`src/rtl/divu_seq_pkg.sv`:
```
// rtl/divu_seq_pkg.sv - shared constants and FSM state encoding for the unsigned divider
package divu_seq_pkg;

    localparam int DIVU_WIDTH = 32;
    localparam int DIVU_CNT_W = 5;

    typedef enum logic [1:0] {
        S_IDLE = 2'd0,
        S_RUN  = 2'd1,
        S_DONE = 2'd2
    } divu_state_t;

endpackage

```
`src/rtl/divu_step.sv`:
```
// rtl/divu_step.sv - one radix-2 restoring division iteration (combinational)
module divu_step
    import divu_seq_pkg::*;
#(
    parameter int WIDTH = DIVU_WIDTH
) (
    input  logic [WIDTH-1:0] i_rem,
    input  logic [WIDTH-1:0] i_quo,
    input  logic [WIDTH-1:0] i_divisor,
    output logic [WIDTH-1:0] o_rem,
    output logic [WIDTH-1:0] o_quo
);

    logic [WIDTH-1:0] w_shift;
    logic [WIDTH:0]   w_trial;
    logic             w_borrow;
    logic             w_unused_rem_msb;

    // The partial remainder after k iterations holds at most k dividend bits, so
    // its MSB is always 0 before a shift and can be dropped from the trial.
    assign w_unused_rem_msb = i_rem[WIDTH-1];

    // Shift the next dividend bit in, trial-subtract, restore on borrow.
    always_comb begin
        w_shift  = {i_rem[WIDTH-2:0], i_quo[WIDTH-1]};
        w_trial  = {1'b0, w_shift} - {1'b0, i_divisor};
        w_borrow = w_trial[WIDTH];
        o_rem    = w_borrow ? w_shift : w_trial[WIDTH-1:0];
        o_quo    = {i_quo[WIDTH-2:0], ~w_borrow};
    end

endmodule

```
`src/rtl/divu_seq.sv`:
```
// rtl/divu_seq.sv - unsigned sequential restoring divider with start/busy/done handshake
module divu_seq
    import divu_seq_pkg::*;
#(
    parameter int WIDTH = DIVU_WIDTH
) (
    input  logic             clk,
    input  logic             reset,
    input  logic             start,
    input  logic [WIDTH-1:0] dividend,
    input  logic [WIDTH-1:0] divisor,
    output logic             busy,
    output logic             done,
    output logic [WIDTH-1:0] q,
    output logic [WIDTH-1:0] r,
    output logic             div_by_zero
);

    localparam int CNT_W = $clog2(WIDTH);

    divu_state_t      r_state;
    divu_state_t      w_next_state;
    logic             w_accept;
    logic             w_last;
    logic [CNT_W-1:0] r_count;
    logic [WIDTH-1:0] r_rem;
    logic [WIDTH-1:0] r_quo;
    logic [WIDTH-1:0] r_divisor;
    logic [WIDTH-1:0] r_q;
    logic [WIDTH-1:0] r_r;
    logic             r_dz;
    logic [WIDTH-1:0] w_rem_nx;
    logic [WIDTH-1:0] w_quo_nx;

    divu_step #(.WIDTH(WIDTH)) u_step (
        .i_rem     (r_rem),
        .i_quo     (r_quo),
        .i_divisor (r_divisor),
        .o_rem     (w_rem_nx),
        .o_quo     (w_quo_nx)
    );

    assign w_last = (r_count == CNT_W'(WIDTH - 1));

    // Next-state and handshake decode; a new divide may start from IDLE or DONE.
    always_comb begin
        w_next_state = r_state;
        w_accept     = 1'b0;
        busy         = 1'b0;
        done         = 1'b0;
        case (r_state)
            S_IDLE: begin
                if (start) begin
                    w_accept     = 1'b1;
                    w_next_state = S_RUN;
                end
            end
            S_RUN: begin
                busy = 1'b1;
                if (w_last) begin
                    w_next_state = S_DONE;
                end
            end
            S_DONE: begin
                done = 1'b1;
                if (start) begin
                    w_accept     = 1'b1;
                    w_next_state = S_RUN;
                end else begin
                    w_next_state = S_IDLE;
                end
            end
            default: w_next_state = S_IDLE;
        endcase
    end

    // State register; reset aborts any divide in flight.
    always_ff @(posedge clk or negedge reset) begin
        if (!reset) begin
            r_state <= S_IDLE;
        end else begin
            r_state <= w_next_state;
        end
    end

    // Operand capture, one iteration per RUN cycle, results latched on the last one.
    always_ff @(posedge clk or negedge reset) begin
        if (!reset) begin
            r_count   <= '0;
            r_rem     <= '0;
            r_quo     <= '0;
            r_divisor <= '0;
            r_q       <= '0;
            r_r       <= '0;
            r_dz      <= 1'b0;
        end else if (w_accept) begin
            r_count   <= '0;
            r_rem     <= '0;
            r_quo     <= dividend;
            r_divisor <= divisor;
        end else if (r_state == S_RUN) begin
            r_rem   <= w_rem_nx;
            r_quo   <= w_quo_nx;
            r_count <= r_count + 1'b1;
            if (w_last) begin
                r_q  <= w_quo_nx;
                r_r  <= w_rem_nx;
                r_dz <= (r_divisor == '0);
            end
        end
    end

    assign q           = r_q;
    assign r           = r_r;
    assign div_by_zero = r_dz;

endmodule
```
`config.mk`:
```
export PLATFORM = ihp-sg13g2
export DESIGN_NAME = divu_seq
export DESIGN_NICKNAME = d
export VERILOG_FILES = /design/src/rtl/divu_seq_pkg.sv /design/src/rtl/divu_step.sv /design/src/rtl/divu_seq.sv
export SDC_FILE = /design/constraint.sdc
export NUM_CORES = 1
export LEC_CHECK = 0
export ABC_AREA = 1
export BUFFER_PORTS_ARGS = -buffer_cell sg13g2_buf_2
export CORE_MARGIN = 20
export CORE_UTILIZATION = 55
export CTS_CLUSTER_SIZE = 8
export DETAILED_ROUTE_END_ITERATION = 10
export PLACE_DENSITY = 0.79
export REMOVE_ABC_BUFFERS = 1
export SKIP_CTS_REPAIR_TIMING = 1
export SYNTH_ARGS = -nofsm -noshare
export SYNTH_HDL_FRONTEND = slang
export SYNTH_HIERARCHICAL = 1
export SYNTH_SLANG_ARGS = --single-unit
```
`constraint.sdc`:
```
create_clock -name clk -period 5.8 [get_ports clk]
set_clock_uncertainty 0.05 [all_clocks]
set_input_delay 0.29 -clock clk [delete_from_list [all_inputs] [get_ports clk]]
set_output_delay 0.29 -clock clk [all_outputs]
set_load 0.03 [all_outputs]
```
-- Word level (Yosys, flattened, before mapping)
Cells that the tools add are included.
- bitwise operators: 2
- divide/modulo/power cells: 0
- shift-type cells: 0
- reduce and logical (&&, ||, !) cells: 6
- multipliers: 0
- $lt $le $gt $ge: 0
- eq/ne operators: 5
- multiplexer cells: 15
- $add $sub $neg: 2
- operator list (kind ; count):
    two-way mux 32 bit ; 3
    two-way mux 31 bit ; 2
    subtractor 32 x 32 -> 33 bit ; 1
    zero test 32 bit ; 1
    two-way mux 5 bit ; 2
    one-hot mux 2 bit (3 select lines) ; 1
    adder 5 x 1 -> 5 bit (second input constant) ; 1
    equality test 5 bit (second input constant) ; 1
    two-way mux 1 bit ; 5
    two-way mux 2 bit ; 2
    != test 2 bit (second input constant) ; 2
    AND reduction 3 bit ; 1
    equality test 2 x 1 -> 1 bit (second input constant) ; 1
    equality test 2 bit (second input constant) ; 1
    zero test 2 bit ; 1
    NOT 1 bit ; 2
    AND reduction 2 bit ; 1
    nonzero test 2 bit ; 1
    OR reduction 2 bit ; 1
- output and inout port bits: 67
- latch bits: 0
- register bits: 167
- memories kept: 0
- logic and storage cells: 38
- memory bits (read-only): 0
- bits of input ports: 67
- bits in writable memories: 0

-- Longest topological paths before layout
Gate-level depths: netlist of run 1.
- depth in word-level cells: 5
- depth in mapped cells: 37
- mapped depth without buffers: 37

-- Hierarchy
Netlist of run 1, hierarchy kept.
- by module, submodules not included (module ; seq. area each (µm²) ; instances ; area an instance (µm²) ; cells an instance):
    divu_seq ; 8230.1 ; 1 ; 12701.5 ; 653
    divu_step ; 0.0 ; 1 ; 3581.6 ; 393

-- Worst setup path before layout of run 1
Ideal clock, no wire load.
- kind: register to register
- start: reg r_rem[0]
- end: reg r_rem[11]
- path buffers: 2
- cell stages (with the launch flop): 37
- period minus slack after synthesis: 2.356 ns
- data required time: 5.622 ns
- library setup time: 0.128 ns
- path slack: 3.444 ns
- arrival: 2.178 ns
- cell sequence: dfrbpq_1 inv_4 nand2_2 a21oi_2 nand2_2 nand3_1 nand2_2 nand2_2 nand2_2 nand3_1 nand2_1 nand3_1 nand2_1 nand3_1 nand2_1 nand3_1 nand2_2 nand3_1 nand2_2 nand2_2 nand2_2 nand2_2 nand2_2 nand2_2 nand2_2 nand2_2 nand2_2 nand2_2 nand2_2 nand3_1 nand2_2 buf_16 buf_16 nand2_2 o21ai_1 inv_1 o21ai_1
- cells in the longest elaborated chain, start to end: 4
- ends and longest elaborated chain (item ; RTL line ; text):
    start, declared ; divu_seq.sv:26 ; logic [WIDTH-1:0] r_rem;
    start signal, assigned ; divu_seq.sv:102 ; r_rem <= w_rem_nx;
    subtractor 32 x 32 -> 33 bit ; divu_step.sv:26 ; w_trial = {1'b0, w_shift} - {1'b0, i_divisor};
    two-way mux 32 bit ; divu_step.sv:28 ; o_rem = w_borrow ? w_shift : w_trial[WIDTH-1:0];
    named net w_rem_nx[11] ; divu_seq.sv:32 ; logic [WIDTH-1:0] w_rem_nx;
    two-way mux 31 bit ; divu_seq.sv:101 ; end else if (r_state == S_RUN) begin
    two-way mux 31 bit ; divu_seq.sv:96 ; end else if (w_accept) begin
The timed path passes the listed nets, and every way through them passes these cells. The select of a mux whose other input is x is not followed.
A chain may end at the register's enable or synchronous reset.

-- Final worst setup path of run 1
- start: reg r_rem[0]
- end: reg r_r[15], in the netlist r[15]
- cells in the longest elaborated chain, start to end: 2
- ends and longest elaborated chain (item ; RTL line ; text):
    subtractor 32 x 32 -> 33 bit ; divu_step.sv:26 ;
    two-way mux 32 bit ; divu_step.sv:28 ;
    named net w_rem_nx[15] ; divu_seq.sv:32 ;
    end signal, assigned ; divu_seq.sv:107 ; r_r <= w_rem_nx;
    end, declared ; divu_seq.sv:30 ; logic [WIDTH-1:0] r_r;
The timed path passes the listed nets, and every way through them passes these cells.

==> impl_metrics.yaml, run 1 <==
sta:
  slew_viol_final: 0
  slew_headroom_pct: 85.6
  finalSetupTns_ps: 0
  drv_fanout: 1
  tightest_slew_ps: 360
  hold_viol: 0
  fin_crit_sh_pct: 51.5
  fmaxAchievable_ghz: 0.335
  fin_hold_ws_ps: 56.0
  setup_violations: 0
  rsz0062_at_grt: "false"
  min_period_ps: 2980
die:
  std_cell_rows: 44
  die_h_um: 212
  ios: 134
  die-area_um2: 44800
  die_x_um: 212
  tap-cell-count: 0
  core_region_area_um2: 28500
  initial_core_util_pct: 56.9
final_layout:
  nets: 1304
  drive_gt1_share_pct: 19.5
  areaGrowthSynthToFinish_pct: 13.7
  mostFrequentLayoutCell: "nand2_1"
  instances_no_fill: 1242
  layout_common_cells: "178 x nand2_1, 167 x dfrbpq_1, 159 x o21ai_1, 154 x inv_1, 133 x buf_2"
  antennaDiodeCount: 0
drt:
  drt_first_pass_iters: 6
  metal4_length_um: 297
  highest_layer: "Metal4"
  wl_um: 28800
  viasPerCell: 5.63
  drtIter0Drc: 323
  wl_per_cell_um: 23.2
  route.metal3.wl_um: 13300
  num_vias: 6998
  drc: 0
  wirelength_metal2_um: 15300
  ant_nets: 0
critical_path:
  r2r-start: "r_rem[0]"
  worstSetupEndpointType: "flip-flop"
  critical_path_class: "flip-flop to flip-flop"
  setup.worst_path.start_class: "flip-flop"
  max_stage_delay_ps: 210
  cpMostUsedCell: "nand2_2"
  arrival_ps: 3170
  cp_max_fo: 6
  startpoint: "r_rem[0]"
  slowest_stage: "dfrbpq_1"
  crit_required_ps: 5980
worst_hold_path:
  min_from: "divisor[5]"
  hold_path_class: "input port to flip-flop"
clock_tree:
  path_clk_slew_ps: 30
  clockRootBuffer: "buf_8"
  clockBufferDepth: 3
  htreeDepth: 5
  cts_tree: "done"
  cts-buffers-inserted: 49
  clk_latency_ps: 370
  clock_sinks: 167
power_and_ir_drop:
  irDropWorstVdd_uv: 4410
  p_per_area_nw_per_um2: 321
  p_leak_nw: 755
placed_design:
  dp_cells: 1186
  gp_congestion: 0.543
  port_buffers: 133
  place_hpwl_um: 22400
status:
  status: "finished with violations"
  violations: "max-fanout violations"
global_routing:
  grtUsageTotal_pct: 8.77
  first_global_vias: 7334
  overflow: 0
  grt_start_max_net_pins: 17
  grt_first_pass_wirelength_um: 46300
  antenna_found_initial: 0
synth:
  synth.avg_cell_area_um2: 15.6
  yosysWarnings: 4
  syn_inst: 1043
  synth.cell_area_um2: 16200
flow_run:
  max_cap_violations: 0
## per-layer routing
layer	GRT usage (%)	vias up
Metal1	-	3811
Metal2	21.3	3097
Metal3	14.5	90
Metal4	0.0297	0
Metal5	0	-
## where the power goes
group | internal, mW | switching (mW) | total [mW]
clock network | 0.821 | 0.380 | 1.20
logic | 0.830 | 1.33 | 2.16
registers | 2.32 | 0.244 | 2.56
total | 3.97 | 1.95 | 5.92
## registers in the layout, summed over array words and instances, names as in the netlist
| name | cells |
|---|---|
| r_divisor | 32 |
| div_by_zero | 1 |
| r | 32 |
| r_count | 5 |
| q | 32 |
| r_rem | 31 |
| r_quo | 32 |
| r_state | 2 |
## final timing paths
path                            slack, ps      endpoint  cells past startpoint
worst min-delay path                   60  r_divisor[5]                      2
worst max register to register       2820         r[15]                     37
worst max-delay path                 2820         r[15]                     37
max in group asynchronous            4680         r[10]                      5
min in group asynchronous             100         q[12]                      1
worst min register to register        240          r[9]                      2
## cell type report
type	count	area, um2
Timing Repair Buffer	218	1820
Sequential cell	167	8180
Clock buffer	49	1500
Multi-Input combinational cell	649	6050
Fill cell	1412	10100
Inverter	152	840
Clock inverter	7	38.1
## critical path, delay by kind of cell, from the launching register on
family,cells,cell delay (ps)
AND/OR/NAND/NOR,29,1820
buffers and inverters,5,590
flip-flops,1,210
AO/OA/AOI/OAI,3,190
## through the flow
stage	power [mW]	setup WS, ps	instance area [um2]	util, %
5_1_grt	6.30	2450	18400	64.7
6_report	5.92	2820	18400	64.7
2_1_floorplan	4.15	2050	15100	-
3_3_place_gp	4.66	2930	16900	59.3
3_5_place_dp	4.72	2830	16900	59.3
4_1_cts	5.94	2800	18400	64.7
(Power assumes the default switching activity.)
==> run 2, diff against run 1 <==
CORE_UTILIZATION = 52   (was 55)
PLACE_DENSITY = 0.78   (was 0.79)
clock period = 2.63 ns   (was 5.8 ns; I/O delays follow)
==> run 2 against run 1 <==
The flow finishes with violations (max-fanout violations, negative setup slack). Final cell count increased by 8.4%. Hold slack better by 82 ps. First-iteration DRC count is 30% higher. Cell area grew 9.8%. Core utilization up 1.4 points. Register-to-register slack lost 3000 ps. Largest power group is now combinational logic.
==> impl_metrics.yaml, run 2 (synthesis results as in run 1) <==
status:
  status: "finished with violations"
  violations: "max-fanout violations, negative setup slack"
sta:
  setup_violations: 60
  fin_crit_sh_pct: 105
  hold_viol: 0
  finalSetupTns_ps: -2920
  tightest_slew_ps: 265
  slew_viol_final: 0
  rsz0062_at_grt: "true"
  min_period_ps: 2770
  worst_slack_ps: -141
  fin_hold_ws_ps: 138
  drv_fanout: 1
  slew_headroom_pct: 89.4
  fmaxAchievable_ghz: 0.361
global_routing:
  first_global_vias: 7320
  overflow: 0
  grt_start_max_net_pins: 17
  grtUsageTotal_pct: 8.36
  antenna_found_initial: 0
  grt_first_pass_wirelength_um: 46400
die:
  core_region_area_um2: 30600
  die-area_um2: 46900
  die_x_um: 217
  tap-cell-count: 0
  ios: 134
  std_cell_rows: 46
  initial_core_util_pct: 52.9
  die_h_um: 217
final_layout:
  instances_no_fill: 1346
  finalInstanceArea_um2: 20200
  fill_cells: 1470
  finalCoreUtilization_pct: 66.1
  areaGrowthSynthToFinish_pct: 24.8
  nets: 1408
  layout_common_cells: "172 x nand2_1, 162 x dfrbpq_1, 159 x o21ai_1, 150 x inv_1, 134 x buf_2"
  regArea_um2: 8190
  mostFrequentLayoutCell: "nand2_1"
  drive_gt1_share_pct: 20.7
  antennaDiodeCount: 0
  multi_input_area_um2: 6070
placed_design:
  gp_congestion: 0.557
  place_area_um2: 17100
  port_buffers: 133
  dp_cells: 1200
  place_ws_ps: -224
  place_hpwl_um: 22700
flow_run:
  max_cap_violations: 0
critical_path:
  max_stage_delay_ps: 200
  arrival_ps: 2950
  slowest_stage: "dfrbpq_2"
  cpMostUsedCell: "nand2_2"
  cp_top_family: "simple AND/OR/NAND/NOR gates"
  startpoint: "r_rem[0]"
  setup.worst_path.start_class: "flip-flop"
  critical_path_class: "flip-flop to flip-flop"
  crit_buf_inv: 5
  r2r-start: "r_rem[0]"
  cp_max_fo: 6
  worstSetupEndpointType: "flip-flop"
  crit_required_ps: 2810
drt:
  num_vias: 7633
  viasPerCell: 5.67
  wl_per_cell_um: 24.0
  wl_um: 32300
  drt_first_pass_iters: 5
  drtIter0Drc: 419
  drc: 0
  ant_nets: 0
clock_tree:
  clk_latency_ps: 370
  clock_sinks: 167
  path_clk_slew_ps: 30
  cts_tree: "done"
  cts-buffers-inserted: 49
  clockBufferDepth: 3
  htreeDepth: 5
  clockRootBuffer: "buf_8"
power_and_ir_drop:
  irDropWorstVdd_uv: 10700
  total_power_mw: 14.2
  p_per_area_nw_per_um2: 701
  p_leak_nw: 819
worst_hold_path:
  hold_path_class: "input port to flip-flop"
  min_from: "start"
==> run 2: worst register-to-register path: cells and delay by family, from the launching register on <==
| family | cells | stage delay [ps] |
|---|---|---|
| buffers and inverters | 5 | 380 |
| DFF | 1 | 200 |
| AOI/OAI and AO/OA | 3 | 200 |
| and+or+nand+nor | 29 | 1810 |
==> run 2: where the power goes <==
| part | total, mW | internal [mW] | switching (mW) |
|---|---|---|---|
| clock network | 2.64 | 1.81 | 0.830 |
| registers | 5.68 | 5.11 | 0.564 |
| logic | 5.87 | 2.66 | 3.21 |
==> run 2: area by class of cell <==
type | instances | share of cell area [%]
Multi-Input combinational cell | 649 | 30.0
Timing Repair Buffer | 322 | 17.7
Sequential cell | 167 | 40.5
Clock inverter | 7 | 0.188
Inverter | 152 | 4.20
Clock buffer | 49 | 7.43
==> run 2: layer usage <==
metal,GRT usage [%],wire length (um)
Metal5,0,0
Metal2,19.5,17000
Metal3,14.4,14300
Metal4,0,1050
==> run 2: final timing paths <==
check                                to  slack, ps  depth (start not counted)
max                           r_rem[24]       -140                         37
min                            r_quo[0]        140                          4
max reg2reg                   r_rem[24]       -140                         37
min reg2reg                       r[23]        240                          2
max in group asynchronous  r_divisor[8]       1430                          5
min in group asynchronous      r_quo[9]        320                          2
